$ cat src/rtl/timer_event_irq.sv
// Event counter with threshold match, hold/auto-reload modes and an APB-lite
// register file. The trig input is asynchronous and is synchronised to PCLK.
module timer_event_irq (
    input  logic       PCLK,
    input  logic       PRESET,
    input  logic       trig,
    input  logic       PSEL,
    input  logic       PENABLE,
    input  logic       PWRITE,
    input  logic [1:0] PADDR,
    input  logic [7:0] PWDATA,
    output logic [7:0] PRDATA,
    output logic       PREADY,
    output logic       irq
);

    typedef enum logic [1:0] {DIS, CNT, HOLD} state_t;

    state_t     state_q, state_d;
    logic       s1_q, s2_q, s3_q;
    logic       v1_q, v2_q, arm_q, event_q;
    logic [2:0] ctrl_q, ctrl_d;
    logic [7:0] thresh_q, thresh_d;
    logic [7:0] count_q, count_d;
    logic       pend_q, pend_d, ovr_q, ovr_d;

    logic       wr, rd, wr_ctrl, wr_thresh, wr_status, wr_count;
    logic       ev, match, pend_set, ovr_set, pend_clr, ovr_clr;
    logic [7:0] count_inc;

    assign wr        = PSEL & PENABLE & PWRITE;
    assign rd        = PSEL & PENABLE & ~PWRITE;
    assign wr_ctrl   = wr && (PADDR == 2'd0);
    assign wr_thresh = wr && (PADDR == 2'd1);
    assign wr_status = wr && (PADDR == 2'd2);
    assign wr_count  = wr && (PADDR == 2'd3);
    assign pend_clr  = wr_status & PWDATA[0];
    assign ovr_clr   = wr_status & PWDATA[1];

    // A COUNT write on the same edge swallows the event entirely.
    assign ev        = event_q & ~wr_count;
    assign count_inc = count_q + 8'd1;
    assign match     = ev && (state_q == CNT) && (thresh_q != '0) && (count_inc == thresh_q);

    // v1/v2 mark the synchroniser as holding real samples; arm_q requires trig to be
    // seen low first, so a trig held high through reset release is not an edge.
    always_ff @(posedge PCLK or posedge PRESET) begin
        if (PRESET) begin
            s1_q    <= 1'b0;
            s2_q    <= 1'b0;
            s3_q    <= 1'b0;
            v1_q    <= 1'b0;
            v2_q    <= 1'b0;
            arm_q   <= 1'b0;
            event_q <= 1'b0;
        end else begin
            s1_q    <= trig;
            s2_q    <= s1_q;
            s3_q    <= s2_q;
            v1_q    <= 1'b1;
            v2_q    <= v1_q;
            arm_q   <= arm_q | (v2_q & ~s2_q);
            event_q <= s2_q & ~s3_q & arm_q;
        end
    end

    always_comb begin
        state_d  = state_q;
        ctrl_d   = ctrl_q;
        thresh_d = thresh_q;
        count_d  = count_q;
        pend_set = 1'b0;
        ovr_set  = 1'b0;
        case (state_q)
            DIS: begin
                if (ctrl_q[0]) state_d = CNT;
            end
            CNT: begin
                if (match) begin
                    pend_set = 1'b1;
                    ovr_set  = pend_q;
                    if (ctrl_q[2]) begin
                        count_d = '0;
                    end else begin
                        count_d = thresh_q;
                        state_d = HOLD;
                    end
                end else if (ev) begin
                    count_d = count_inc;
                end
                if (!ctrl_q[0]) state_d = DIS;
            end
            HOLD: begin
                if (ev) ovr_set = 1'b1;
                if (!ctrl_q[0]) begin
                    state_d = DIS;
                end else if (pend_clr) begin
                    state_d = CNT;
                    count_d = '0;
                end
            end
            default: state_d = DIS;
        endcase
        if (wr_count)  count_d  = '0;
        if (wr_ctrl)   ctrl_d   = PWDATA[2:0];
        if (wr_thresh) thresh_d = PWDATA;
        pend_d = pend_set | (pend_q & ~pend_clr);
        ovr_d  = ovr_set  | (ovr_q  & ~ovr_clr);
    end

    always_ff @(posedge PCLK or posedge PRESET) begin
        if (PRESET) begin
            state_q  <= DIS;
            ctrl_q   <= '0;
            thresh_q <= '0;
            count_q  <= '0;
            pend_q   <= 1'b0;
            ovr_q    <= 1'b0;
        end else begin
            state_q  <= state_d;
            ctrl_q   <= ctrl_d;
            thresh_q <= thresh_d;
            count_q  <= count_d;
            pend_q   <= pend_d;
            ovr_q    <= ovr_d;
        end
    end

    always_comb begin
        PRDATA = '0;
        if (rd) begin
            case (PADDR)
                2'd0:    PRDATA = {5'b0, ctrl_q};
                2'd1:    PRDATA = thresh_q;
                2'd2:    PRDATA = {6'b0, ovr_q, pend_q};
                default: PRDATA = count_q;
            endcase
        end
    end

    assign PREADY = 1'b1;
    assign irq    = pend_q & ctrl_q[1];

endmodule

$ cat config.mk
export PLATFORM = asap7
export DESIGN_NAME = timer_event_irq
export DESIGN_NICKNAME = d
export VERILOG_FILES = /design/src/rtl/timer_event_irq.sv
export SDC_FILE = /design/constraint.sdc
export NUM_CORES = 1
export LEC_CHECK = 0
export BUFFER_PORTS_ARGS = -buffer_cell BUFx2_ASAP7_75t_R
export CAP_MARGIN = 0
export CELL_PAD_IN_SITES_DETAIL_PLACEMENT = 0
export CELL_PAD_IN_SITES_GLOBAL_PLACEMENT = 2
export CORE_ASPECT_RATIO = 0.5
export CORE_UTILIZATION = 30
export CORNER = WC
export CTS_BUF_LIST = BUFx2_ASAP7_75t_R BUFx4_ASAP7_75t_R BUFx8_ASAP7_75t_R
export DETAILED_ROUTE_END_ITERATION = 6
export PLACE_DENSITY = 0.67
export SETUP_SLACK_MARGIN = 20.0
export SYNTH_ARGS = -nofsm -noshare
export SYNTH_HDL_FRONTEND = slang
export SYNTH_SLANG_ARGS = --single-unit
$ cat constraint.sdc
# times in ps, capacitances in fF
create_clock -name PCLK -period 540 [get_ports PCLK]
set_input_delay 0 -clock PCLK [delete_from_list [all_inputs] [get_ports PCLK]]
set_output_delay 0 -clock PCLK [all_outputs]
set_load 10 [all_outputs]
$ cat asap7_excerpts/config.mk
# Some lines of asap7/config.mk
# The design's config.mk overrides what is set with ?=.
export DONT_USE_CELLS          = *x1p*_ASAP7* *xp*_ASAP7*
export DONT_USE_CELLS          += SDF* ICG*
export IO_PLACER_H             ?= M4
export IO_PLACER_V             ?= M5
export PLACE_DENSITY ?= 0.60
export MIN_ROUTING_LAYER       ?= M2
export MIN_CLK_ROUTING_LAYER   ?= M4
export MAX_ROUTING_LAYER       ?= M7
$ cat asap7_excerpts/tech.lef
# Some lines of asap7/lef/asap7_tech_1x_201209.lef
LAYER M2
  TYPE ROUTING ;
  DIRECTION HORIZONTAL ;
  WIDTH 0.018 ;
  PITCH 0.045 0.036 ;
END M2
LAYER M3
  TYPE ROUTING ;
  DIRECTION VERTICAL ;
  PITCH 0.036 ;
  WIDTH 0.018 ;
END M3
LAYER M4
  TYPE ROUTING ;
  DIRECTION HORIZONTAL ;
  PITCH 0.048 ;
  WIDTH 0.024 ;
END M4
LAYER M5
  TYPE ROUTING ;
  DIRECTION VERTICAL ;
  PITCH 0.048 ;
  WIDTH 0.024 ;
END M5
LAYER M6
  TYPE ROUTING ;
  DIRECTION HORIZONTAL ;
  PITCH 0.064 ;
  WIDTH 0.032 ;
END M6
LAYER M7
  TYPE ROUTING ;
  DIRECTION VERTICAL ;
  PITCH 0.064 ;
  WIDTH 0.032 ;
  TYPE ROUTING ;
  DIRECTION VERTICAL ;
END M7
# Some lines of asap7/lef/asap7sc7p5t_28_R_1x_220121a.lef
SITE asap7sc7p5t
  CLASS CORE ;
  SIZE 0.054 BY 0.270 ;
END asap7sc7p5t
$ cat asap7_excerpts/setRC.tcl
# Some lines of asap7/setRC.tcl
# Resistance in kohm and capacitance in fF, per um of wire. Final timing uses extracted values instead.
set_layer_rc -layer M2 -resistance 4.62311E-02 -capacitance 1.84542E-01
set_layer_rc -layer M3 -resistance 3.63251E-02 -capacitance 1.53955E-01
set_layer_rc -layer M4 -resistance 2.03083E-02 -capacitance 1.89434E-01
set_layer_rc -layer M5 -resistance 1.93005E-02 -capacitance 1.71593E-01
set_layer_rc -layer M6 -resistance 1.18619E-02 -capacitance 1.76146E-01
set_layer_rc -layer M7 -resistance 1.25311E-02 -capacitance 1.47030E-01
set_wire_rc -signal -resistance 3.23151E-02 -capacitance 1.73323E-01
set_wire_rc -clock -resistance 5.13971E-02 -capacitance 1.44549E-01
$ cat asap7_excerpts/cells.lib
/* Parts of the Liberty data used for synthesis and timing (excerpt, values as in the source).
   Cells: for some kinds of gate, the type with the most total area after synthesis (run 1). It also
   covers part of the worst setup path after layout (run 1). Some of that path's arcs have their
   delay table, with only the index points near the path's slews and loads. Of an arc's conditions,
   only those that set its delay on the path are kept. Further tables are examples, with their first
   few index points only. Units and nominal conditions, the same in each file, are given once. Other
   cells, attributes and tables are omitted. */
/* asap7/lib/NLDM/asap7sc7p5t_AO_RVT_SS_nldm_211120.lib.gz */
library (asap7sc7p5t_AO_RVT_SS_nldm_211120) {
  delay_model : table_lookup;
  capacitive_load_unit (1,ff);
  leakage_power_unit : "1pW";
  time_unit : "1ps";
  voltage_unit : "1V";
  nom_temperature : 100;
  nom_voltage : 0.63;
  operating_conditions (PVT_0P63V_100C) {
    process : 1;
    temperature : 100;
    voltage : 0.63;
  }
  lu_table_template (delay_template_7x7_x1) {
    variable_1 : input_net_transition;
    variable_2 : total_output_net_capacitance;
  }
  cell (AO221x1_ASAP7_75t_R) {
    area : 0.1458;
    pin (Y) {
      direction : output;
      function : "(A1 * A2) + (B1 * B2) + (C)";
      timing () {
        related_pin : "B1";
        timing_sense : positive_unate;
        timing_type : combinational;
        when : "(A1 * !A2 * B2 * !C)";
        cell_fall (delay_template_7x7_x1) {
          index_1 ("40, 80");
          index_2 ("0.72, 1.44");
          values ( \
            "50.1474, 55.6475", \
            "59.4056, 65.0639" \
          );
        }
      }
    }
    pin (A1) {
      direction : input;
      capacitance : 0.437155;
      rise_capacitance : 0.434319;
      fall_capacitance : 0.437155;
    }
    pin (A2) {
      direction : input;
      capacitance : 0.404668;
      rise_capacitance : 0.403759;
      fall_capacitance : 0.404668;
    }
    pin (B1) {
      direction : input;
      capacitance : 0.483656;
      rise_capacitance : 0.483545;
      fall_capacitance : 0.483656;
    }
    pin (B2) {
      direction : input;
      capacitance : 0.451061;
      rise_capacitance : 0.451061;
      fall_capacitance : 0.44697;
    }
    pin (C) {
      direction : input;
      capacitance : 0.447895;
      rise_capacitance : 0.443705;
      fall_capacitance : 0.447895;
    }
  }
}
/* asap7/lib/NLDM/asap7sc7p5t_INVBUF_RVT_SS_nldm_220122.lib.gz */
library (asap7sc7p5t_INVBUF_RVT_SS_nldm_211120) {
  lu_table_template (delay_template_7x7_x1) {
    variable_1 : input_net_transition;
    variable_2 : total_output_net_capacitance;
  }
  cell (BUFx3_ASAP7_75t_R) {
    area : 0.08748;
    pin (Y) {
      direction : output;
      function : "A";
      timing () {
        related_pin : "A";
        timing_sense : positive_unate;
        timing_type : combinational;
        cell_fall (delay_template_7x7_x1) {
          index_1 ("40, 80");
          index_2 ("1.44, 2.88");
          values ( \
            "37.0392, 40.4033", \
            "47.6339, 51.3206" \
          );
        }
      }
    }
    pin (A) {
      direction : input;
      capacitance : 0.587707;
      rise_capacitance : 0.587656;
      fall_capacitance : 0.587707;
    }
  }
  cell (INVx1_ASAP7_75t_R) {
    area : 0.04374;
    leakage_power () {
      value : 707.158;
    }
    pin (Y) {
      direction : output;
      function : "!A";
    }
    pin (A) {
      direction : input;
      capacitance : 0.578766;
      rise_capacitance : 0.578766;
      fall_capacitance : 0.578112;
    }
  }
}
/* asap7/lib/NLDM/asap7sc7p5t_OA_RVT_SS_nldm_211120.lib.gz */
library (asap7sc7p5t_OA_RVT_SS_nldm_211120) {
  lu_table_template (delay_template_7x7_x1) {
    variable_1 : input_net_transition;
    variable_2 : total_output_net_capacitance;
  }
  cell (OA21x2_ASAP7_75t_R) {
    area : 0.10206;
    leakage_power () {
      value : 2495.68;
    }
    pin (Y) {
      direction : output;
      function : "(A1 * B) + (A2 * B)";
    }
    pin (A1) {
      direction : input;
      capacitance : 0.513005;
      rise_capacitance : 0.508331;
      fall_capacitance : 0.513005;
    }
    pin (A2) {
      direction : input;
      capacitance : 0.542924;
      rise_capacitance : 0.542924;
      fall_capacitance : 0.542145;
    }
    pin (B) {
      direction : input;
      capacitance : 0.531608;
      rise_capacitance : 0.531608;
      fall_capacitance : 0.525547;
    }
  }
  cell (OAI22x1_ASAP7_75t_R) {
    area : 0.1458;
    pin (Y) {
      direction : output;
      function : "(!A1 * !A2) + (!B1 * !B2)";
      timing () {
        related_pin : "B1";
        timing_sense : negative_unate;
        timing_type : combinational;
        when : "(A1 * !A2 * !B2)";
        cell_fall (delay_template_7x7_x1) {
          index_1 ("20, 40");
          index_2 ("0.72, 1.44");
          values ( \
            "17.2844, 20.5125", \
            "21.6874, 25.4473" \
          );
        }
      }
    }
    pin (A1) {
      direction : input;
      capacitance : 0.986373;
      rise_capacitance : 0.978498;
      fall_capacitance : 0.986373;
    }
    pin (A2) {
      direction : input;
      capacitance : 1.12479;
      rise_capacitance : 1.12479;
      fall_capacitance : 1.12278;
    }
    pin (B1) {
      direction : input;
      capacitance : 0.900174;
      rise_capacitance : 0.900174;
      fall_capacitance : 0.897666;
    }
    pin (B2) {
      direction : input;
      capacitance : 1.03847;
      rise_capacitance : 1.03847;
      fall_capacitance : 1.02743;
    }
  }
}
/* asap7/lib/NLDM/asap7sc7p5t_SEQ_RVT_SS_nldm_220123.lib */
library (asap7sc7p5t_SEQ_RVT_SS_nldm_220123) {
  lu_table_template (delay_template_7x7) {
    variable_1 : input_net_transition;
    variable_2 : total_output_net_capacitance;
  }
  power_lut_template (passive_power_template_7x1) {
    variable_1 : input_transition_time;
  }
  cell (DFFASRHQNx1_ASAP7_75t_R) {
    area : 0.37908;
    leakage_power () {
      value : 4004.39;
    }
    pin (QN) {
      direction : output;
      function : "IQN";
      timing () {
        related_pin : "CLK";
        timing_sense : non_unate;
        timing_type : rising_edge;
        cell_fall (delay_template_7x7) {
          index_1 ("20, 40, 80");
          index_2 ("1.44, 2.88, 5.76");
          values ( \
            "95.2297, 109.433, 129.978", \
            "102.134, 116.347, 136.878", \
            "113.186, 127.4, 147.952" \
          );
        }
      }
    }
    pin (CLK) {
      direction : input;
      capacitance : 0.433982;
      rise_capacitance : 0.433982;
      fall_capacitance : 0.433396;
      internal_power () {
        when : "(!D * !RESETN * !SETN * !QN)";
        rise_power (passive_power_template_7x1) {
          index_1 ("5, 10, 20");
          values ( \
            "0.212268, 0.210696, 0.208206" \
          );
        }
      }
    }
    pin (D) {
      direction : input;
      capacitance : 0.527811;
      rise_capacitance : 0.527811;
      fall_capacitance : 0.521693;
    }
    pin (RESETN) {
      direction : input;
      capacitance : 0.704025;
      rise_capacitance : 0.704025;
      fall_capacitance : 0.701066;
    }
    pin (SETN) {
      direction : input;
      capacitance : 1.02641;
      rise_capacitance : 1.02641;
      fall_capacitance : 1.0259;
    }
    ff (IQN,IQNN) {
      clear : "!SETN";
      clocked_on : "CLK";
      next_state : "!D";
      preset : "!RESETN";
    }
  }
}
/* asap7/lib/NLDM/asap7sc7p5t_SIMPLE_RVT_SS_nldm_211120.lib.gz */
library (asap7sc7p5t_SIMPLE_RVT_SS_nldm_211120) {
  lu_table_template (delay_template_7x7_x1) {
    variable_1 : input_net_transition;
    variable_2 : total_output_net_capacitance;
  }
  power_lut_template (power_template_7x7_x1) {
    variable_1 : input_transition_time;
    variable_2 : total_output_net_capacitance;
  }
  cell (NAND2x1_ASAP7_75t_R) {
    area : 0.08748;
    leakage_power () {
      value : 1019.9;
    }
    pin (Y) {
      direction : output;
      function : "(!A) + (!B)";
      internal_power () {
        related_pin : "B";
        rise_power (power_template_7x7_x1) {
          index_1 ("5, 10");
          index_2 ("0.72, 1.44, 2.88");
          values ( \
            "0.154834, 0.159677, 0.1632", \
            "0.148475, 0.154539, 0.158739" \
          );
        }
      }
    }
    pin (A) {
      direction : input;
      capacitance : 0.924899;
      rise_capacitance : 0.924899;
      fall_capacitance : 0.89242;
    }
    pin (B) {
      direction : input;
      capacitance : 0.924444;
      rise_capacitance : 0.924352;
      fall_capacitance : 0.924444;
    }
  }
  cell (NOR2x1_ASAP7_75t_R) {
    area : 0.08748;
    leakage_power () {
      value : 1352.53;
    }
    pin (Y) {
      direction : output;
      function : "(!A * !B)";
    }
    pin (A) {
      direction : input;
      capacitance : 0.940205;
      rise_capacitance : 0.913092;
      fall_capacitance : 0.940205;
    }
    pin (B) {
      direction : input;
      capacitance : 0.955654;
      rise_capacitance : 0.955654;
      fall_capacitance : 0.953931;
    }
  }
  cell (OR3x2_ASAP7_75t_R) {
    area : 0.10206;
    pin (Y) {
      direction : output;
      function : "(A) + (B) + (C)";
      timing () {
        related_pin : "B";
        timing_sense : positive_unate;
        timing_type : combinational;
        cell_fall (delay_template_7x7_x1) {
          index_1 ("40, 80");
          index_2 ("5.76, 11.52, 23.04");
          values ( \
            "77.1663, 93.875, 123.548", \
            "86.0612, 102.807, 132.52" \
          );
        }
      }
    }
    pin (A) {
      direction : input;
      capacitance : 0.54974;
      rise_capacitance : 0.54974;
      fall_capacitance : 0.548778;
    }
    pin (B) {
      direction : input;
      capacitance : 0.50876;
      rise_capacitance : 0.501622;
      fall_capacitance : 0.50876;
    }
    pin (C) {
      direction : input;
      capacitance : 0.538296;
      rise_capacitance : 0.529822;
      fall_capacitance : 0.538296;
    }
  }
  cell (OR4x2_ASAP7_75t_R) {
    area : 0.11664;
    pin (Y) {
      direction : output;
      function : "(A) + (B) + (C) + (D)";
      timing () {
        related_pin : "C";
        timing_sense : positive_unate;
        timing_type : combinational;
        cell_fall (delay_template_7x7_x1) {
          index_1 ("10, 20, 40");
          index_2 ("1.44, 2.88, 5.76, 11.52");
          values ( \
            "70.5827, 77.8912, 89.338, 107.65", \
            "72.4896, 79.7931, 91.2368, 109.485", \
            "75.8682, 83.1875, 94.6419, 112.905" \
          );
        }
      }
    }
    pin (A) {
      direction : input;
      capacitance : 0.552405;
      rise_capacitance : 0.552405;
      fall_capacitance : 0.549539;
    }
    pin (B) {
      direction : input;
      capacitance : 0.507768;
      rise_capacitance : 0.502004;
      fall_capacitance : 0.507768;
    }
    pin (C) {
      direction : input;
      capacitance : 0.505396;
      rise_capacitance : 0.498599;
      fall_capacitance : 0.505396;
    }
    pin (D) {
      direction : input;
      capacitance : 0.523285;
      rise_capacitance : 0.51394;
      fall_capacitance : 0.523285;
    }
  }
  cell (XNOR2x2_ASAP7_75t_R) {
    area : 0.16038;
    pin (Y) {
      direction : output;
      function : "(A * B) + (!A * !B)";
      timing () {
        related_pin : "A";
        timing_sense : negative_unate;
        timing_type : combinational;
        when : "!B";
        cell_rise (delay_template_7x7_x1) {
          index_1 ("20, 40");
          index_2 ("1.44, 2.88");
          values ( \
            "47.3637, 52.6125", \
            "51.9142, 57.16" \
          );
        }
      }
    }
    pin (A) {
      direction : input;
      capacitance : 0.902191;
      rise_capacitance : 0.901377;
      fall_capacitance : 0.902191;
    }
    pin (B) {
      direction : input;
      capacitance : 0.858791;
      rise_capacitance : 0.858791;
      fall_capacitance : 0.773648;
    }
  }
}
Use of the excerpt's cells after synthesis (run 1) --
Cells by type:
- DFFASRHQNx1 | number 30, total area 11.372 um^2
- NAND2x1 | number 24, total area 2.100 um^2
- OA21x2 | number 17, total area 1.735 um^2
- NOR2x1 | number 13, total area 1.137 um^2
- INVx1 | number 24, total area 1.050 um^2
- AO221x1 | number 6, total area 0.875 um^2
- XNOR2x2 | number 5, total area 0.802 um^2
- OR4x2 | number 4, total area 0.467 um^2
- OAI22x1 | number 1, total area 0.146 um^2
- OR3x2 | number 1, total area 0.102 um^2
- BUFx3 | number 1, total area 0.087 um^2
- other types (23) | number 99, total area 10.658 um^2
- total | number 225, total area 30.531 um^2

Worst setup path after layout (run 1), arc by arc --
Extracted parasitics: loads include the wires, and delays are computed at the effective capacitance, not at the whole load.
Start of the path: kind reg2reg, launch clock arrival 79.9 ps
Arcs:
- DFFASRHQNx1 | arc CLK to QN, edges rise to fall, input wire delay 0.0 ps, input slew 32.7 ps, fanout 3, load 2.23 fF, cell delay 107.2 ps
- BUFx3 | arc A to Y, edges fall to fall, input wire delay 0.3 ps, input slew 54.2 ps, fanout 1, load 0.96 fF, cell delay 39.6 ps
- OR4x2 | arc D to Y, edges fall to fall, input wire delay 0.1 ps, input slew 12.5 ps, fanout 3, load 2.08 fF, cell delay 75.3 ps
- XNOR2x2 | arc A to Y, edges fall to rise, input wire delay 0.2 ps, input slew 31.4 ps, fanout 2, load 1.62 fF, cell delay 50.6 ps
- OAI22x1 | arc B1 to Y, edges rise to fall, input wire delay 0.2 ps, input slew 21.0 ps, fanout 1, load 1.03 fF, cell delay 18.8 ps
- OR4x2 | arc C to Y, edges fall to fall, input wire delay 0.2 ps, input slew 27.5 ps, fanout 6, load 4.29 fF, cell delay 86.5 ps
- OR3x2 | arc B to Y, edges fall to fall, input wire delay 0.4 ps, input slew 44.6 ps, fanout 8, load 6.49 fF, cell delay 80.1 ps
- AO221x1 | arc B1 to Y, edges fall to fall, input wire delay 0.4 ps, input slew 49.9 ps, fanout 1, load 0.65 fF, cell delay 51.9 ps
End of the path: arrival 591.6 ps, data required time 611.7 ps, setup slack 20.1 ps

==> results of run 1 <==
-- stage by stage --
step / cell area [um^2] / hold WS (ps) / cells / power, mW
2_1_floorplan: 31.89 / -18.86 / 256 / 0.1716
3_3_place_gp: 34.48 / 6.906 / 327 / 0.1835
3_5_place_dp: 34.48 / 6.922 / 327 / 0.1837
4_1_cts: 37.06 / 1.449 / 360 / 0.2227
5_1_grt: 37.37 / 1.464 / 364 / 0.2329
6_report: 37.37 / 4.717 / 364 / 0.2245
-- timing repair --
item,in CTS,in global routing
hold endpoints to repair,43,0
hold buffers,22,0
resized for setup,3,1
pin swaps,3,7
endpoints found under the setup margin,7,9
setup buffers,3,4
-- worst max path at each step --
stage / endpoint / slack, ps / cells after the start
5_1_grt: count_q[5] / 8 / 7
6_report: count_q[5] / 20 / 7
3_3_place_gp: count_q[5] / 9 / 7
2_1_floorplan: count_q[0] / 9 / 8
4_1_cts: count_q[5] / 21 / 7
3_5_place_dp: count_q[3] / 8 / 7
-- synthesized netlist by cell type, drive strengths merged (4+ instances only) --
cell        n
AND2        6
AND3       11
AO21        4
AO221       6
AOI21       4
BUF        21
DFFASRHQN  30
INV        24
NAND2      24
NOR2       13
OA21       17
OA211      11
OAI21       6
OR3        12
OR4         7
XNOR2       8
-- critical path, cell delays in order, from the launching register on --
cell and delay, ps:
DFFASRHQNx1 107, BUFx3 40, OR4x2 75, XNOR2x2 51, OAI22x1 19, OR4x2 87
OR3x2 80, AO221x1 52
-- layer usage --
metal | share of wire, % | wire (um) | track usage (%)
M3 | 46 | 317 | 10.54
M4 | 6.4 | 44 | 1.907
M2 | 44 | 300 | 14.08
M5 | 3.2 | 22 | 1.745
M6 | 0 | 0 | 0
M7 | 0 | 0 | 0
-- flip-flops by register name (all words and copies together) (netlist names), 2 cells and up --
register  count
count_q       8
ctrl_q        3
state_q       2
thresh_q      8
-- report_power, final --
part,total (mW),internal [mW],switching [mW],leakage [nW]
registers,0.0752,0.0615,0.0136,74.6
logic,0.115,0.0602,0.0548,282
clock network,0.0341,0.0144,0.0196,10.7
total,0.224,0.136,0.0879,368
-- cell usage in the layout, fill, tap and decap left out, types with 2 or more instances in the layout --
cell,instances
OA21x2,17
BUFx3,5
INVx2,3
NOR3x1,2
BUFx6f,2
NAND2x1,24
BUFx2,62
AND4x1,3
OA211x2,11
AND3x1,11
OR4x1,3
XOR2x2,3
AO221x1,6
OR3x1,10
OR2x2,3
INVx1,23
OR5x1,3
DFFASRHQNx1,30
OR4x2,4
XNOR2x1,3
OAI21x1,6
AND2x2,6
BUFx4,5
OR3x2,2
AO21x1,4
NOR2x1,13
TIEHIx1,32
AOI21x1,4
XNOR2x2,5
-- final cells by class --
cell class	instances	area (um^2)	share of cell area, %
multi-input cells	149	16.07	43.00
flip-flops and latches	30	11.37	30.43
repair buffers	69	5.249	14.05
well taps	52	1.516	4.058
tie cells	32	1.400	3.746
inverters	24	1.064	2.848
clock buffers	5	0.5103	1.366
clock inverters	3	0.1895	0.5072
-- cell families (layout without fill, tap and decap cells) --
| group | Yosys count | after routing |
|---|---|---|
| simple gates | 87 | 87 |
| compound gates | 51 | 51 |
| buf+inv | 45 | 101 |
| flops | 30 | 30 |
| xor+xnor | 11 | 11 |
| other cells | 1 | 32 |
==> results by group, run 1 <==
Status
  – Outcome: finished, final reports clean

Setup path
  – Crit-path max FO: 8
  – Setup CP Type: reg2reg
  – Flop2flop setup slack: 20 ps
  – Arr. time, crit path: 592 ps
  – Reg2reg path depth: 7
  – Crit. End Element: flop
  – Data required, critical path: 612 ps
  – R2r startpoint: count_q[3]
  – CP Launch Type: flop
  – R2r endpoint: count_q[5]
  – Setup crit start: count_q[3]

Synth
  – Syn Area/Cell: 0.1357 um^2
  – Synth area leaders: DFFASRHQNx1, NAND2x1, OA21x2
  – Post-synthesis simple-gate area fraction: 27.41%
  – Number of synthesis warnings: 1
  – Netlist cell types: 34
  – Syn Inst Count: 225
  – Primary FF master, synth: DFFASRHQNx1
  – Cell taking the most area after synthesis: DFFASRHQNx1
  – Synthesis-stage register bit count: 30
  – Asr flop ratio synth: 100.0%
  – Yosys top cell area share: 37.25%
  – Adder-cell share of the synthesized area: 0%
  – Synthesized area: 30.53 um^2
  – Largest family of logic cells by synthesized area: simple AND/OR/NAND/NOR gates
  – Sequential share of the synthesized area: 37.25%
  – Compound-cell area share of the yosys netlist: 19.25%
  – XOR/XNOR Fraction of Synth Area: 5.922%

Min path
  – Hold Path Depth: 4
  – Worst min path class: in2reg
  – Hold Path Origin: PWDATA[7]
  – Hold Path End: thresh_q[7]

Routing
  – Drt drc: 0
  – Via count: 2359
  – Initial DRC count: 97
  – DR WL/cell: 1.879 um
  – Vias/cell: 6.481
  – Final WL: 684 um
  – Drt first pass iters: 4
  – Post-route ant nets: 0

Floorplanning
  – IO Pins: 26
  – Initial Utilization: 30.62%
  – Die area: 148.6 um^2
  – Die W: 16.27 um
  – Die Span Y: 9.133 um
  – Number of core rows: 26
  – Core Box Area: 99.70 um^2

Timing
  – Final min period: 519.9 ps
  – Fin crit share: 96.28%
  – Worst-Margin Slew: 209.1 ps
  – Final setup viols: 0
  – Setup TNS: 0 ps
  – Worst Slack Setup Final: 20.09 ps
  – Fmax: 1923 MHz
  – Worst Clk Skew: 5.379 ps
  – Final Hold Vio Count: 0
  – RSZ-0062 raised after global routing: true
  – Max-slew headroom: 34.66%
  – Fin. max-slew vios: 0

CTS
  – # H-tree levels: 2
  – Worst-Skew Late Latency: 80 ps
  – TritonCTS buffer count: 5
  – Clock transition at the registers of the reported paths: 33 ps
  – TritonCTS clock tree: built
  – CTS Buffer Depth: 2
  – CTS sink count: 30
  – Root buf cell: BUFx4

GRT
  – All-Layer GR Usage: 5.792%
  – Vias in the first global route: 2181
  – Global-route wire length before repair: 1.084 mm
  – Total congestion overflow: 0
  – Largest net degree at the start of global routing: 31

Final layout
  – Diode count: 0
  – Final core utilization: 37.48%
  – Fillcell total: 530
  – Nets: 327
  – Area growth, synth to finish: 22.40%
  – Fraction of layout instances using a drive strength above 1: 41.99%

Pwr
  – Peak supply drop: 0.001422 V
  – Static Leak: 367.6 nW
  – PwrDens: 6006 nW/um^2

Place
  – I/O Buffers: 24
  – Placed wire-length estimate: 506.9 um
  – Dpl ws: 7.796 ps
  – Routability cong.: 0.5324

Run
  – Number of max-cap violations: 0
Power figures use the tool's default switching activity.
==> run 2, diff against run 1 <==
CELL_PAD_IN_SITES_DETAIL_PLACEMENT = 1   (was 0)
CELL_PAD_IN_SITES_GLOBAL_PLACEMENT = 1   (was 2)
PLACE_DENSITY = 0.58   (was 0.67)
==> results by group, run 2 (same netlist as run 1, synthesis figures left out) <==
Status
  – Outcome: finished, final reports clean

Timing
  – Final setup viols: 0
  – Final min period: 520.6 ps
  – Worst-Margin Slew: 213.7 ps
  – Fin. max-slew vios: 0
  – Fmax: 1921 MHz
  – Worst Slack Setup Final: 19.35 ps
  – Final Hold Vio Count: 0
  – Max-slew headroom: 33.22%
  – Fin crit share: 96.42%
  – Setup TNS: 0 ps
  – Worst Clk Skew: 5.431 ps
  – RSZ-0062 raised after global routing: true

Final layout
  – Multi-input combinational cell area: 16.07 um^2
  – Area growth, synth to finish: 22.68%
  – Top Registers: count_q: 8 flops, thresh_q: 8 flops, ctrl_q: 3 flops
  – Most frequent cells in the layout: BUFx2, TIEHIx1, DFFASRHQNx1
  – Nets: 329
  – Sequential cell area: 11.37 um^2
  – Fraction of layout instances using a drive strength above 1: 42.36%
  – Fillcell total: 628
  – Commonest non-fill, non-tap cell in the layout: BUFx2
  – Diode count: 0
  – Final cell count without fillers: 366

Place
  – Dpl ws: -2.023 ps
  – Placed Cells: 326
  – Placed wire-length estimate: 528.2 um
  – Routability cong.: 0.5165
  – I/O Buffers: 24

Routing
  – Final WL: 717 um
  – Drt first pass iters: 3
  – M4 WL: 49 um
  – Drt drc: 0
  – Via count: 2379
  – Initial DRC count: 72
  – DR WL/cell: 1.959 um
  – DRT M2 WL: 298 um
  – Post-route ant nets: 0
  – Vias/cell: 6.500
  – M3 wire length: 346 um

CTS
  – # H-tree levels: 2
  – Clock transition at the registers of the reported paths: 33 ps
  – TritonCTS clock tree: built
  – Root buf cell: BUFx4
  – CTS Buffer Depth: 2
  – TritonCTS buffer count: 5
  – Worst-Skew Late Latency: 79 ps
  – CTS sink count: 30

Min path
  – Hold Path Depth: 4
  – Worst min path class: in2reg

Setup path
  – Arr. time, crit path: 594 ps
  – CP Launch Type: flop
  – Data required, critical path: 614 ps
  – Setup CP Type: reg2reg
  – Reg2reg path depth: 7
  – Crit-path max FO: 8
  – Crit. End Element: flop

Floorplanning
  – Number of core rows: 26
  – Die W: 16.27 um
  – Die Span Y: 9.133 um
  – Initial Utilization: 30.62%
  – Die area: 148.6 um^2
  – IO Pins: 26
  – Core Box Area: 99.70 um^2

Run
  – Number of max-cap violations: 0

GRT
  – Largest net degree at the start of global routing: 31
  – Global-route wire length before repair: 1.116 mm
  – All-Layer GR Usage: 5.981%
  – Vias in the first global route: 2265
  – Total congestion overflow: 0

Pwr
  – Static Leak: 369.2 nW
  – Peak supply drop: 0.001217 V
  – PwrDens: 6034 nW/um^2
run 2: cell type report:
class                      instances  area share [%]
clock buffer                       5           1.362
clock inverter                     3          0.5060
inverter                          24           2.842
multi-input combinational        149           42.90
sequential                        30           30.36
tap                               52           4.048
tie                               32           3.737
timing repair buffer              71           14.25
run 2: metrics by stage:
step           utilization, %  instance area, um^2  hold WS (ps)  power, mW
2_1_floorplan               -                31.89        -18.86     0.1716
5_1_grt                 37.57                37.46        0.7365     0.2344
3_5_place_dp            34.43                34.32         7.155     0.1823
6_report                37.57                37.46         3.789     0.2260
4_1_cts                 37.35                37.24         2.475     0.2252
3_3_place_gp            34.43                34.32         6.923     0.1814
run 2: final timing paths:
kind | to | slack [ps] | startpoint
setup / recovery | count_q[6] | 19 | count_q[1]
setup reg to reg | count_q[6] | 19 | count_q[1]
hold / removal | thresh_q[5] | 4 | PWDATA[5]
hold reg to reg | s2_q | 69 | s1_q
max in group asynchronous | thresh_q[1] | 473 | PRESET
min in group asynchronous | pend_q | 21 | PRESET
run 2: timing repair:
action                                  CTS  global route
pin swaps                                 4             8
endpoints found under the setup margin    9             9
setup buffers                             7             3
hold buffers                             22             0
endpoints found under the hold margin    43             0
resized for setup                         5             0
run 2: layer usage:
layer,vias to the layer above,global-route usage (%),share of wire [%]
M7,-,0,0
M6,0,0,0
M5,0,1.717,3.1
M4,23,1.907,6.8
M3,98,11.86,48
M2,1354,13.54,42
M1,904,-,-
run 2: report_power, final:
part / leakage (nW) / switching (mW) / internal [mW] / total, mW
Combinational: 284 / 0.0546 / 0.0608 / 0.116
Sequential: 74.6 / 0.0147 / 0.0615 / 0.0763
Clock: 10.7 / 0.0195 / 0.0144 / 0.0340
Total: 369 / 0.0888 / 0.137 / 0.226
run 2: worst max-delay path, cell delays in order, from the launching register on:
cell and delay, ps:
DFFASRHQNx1 130, OR5x1 92, BUFx3 43, XNOR2x2 45
AOI21x1 14, OA21x2 53, OR3x2 81, AO221x1 54
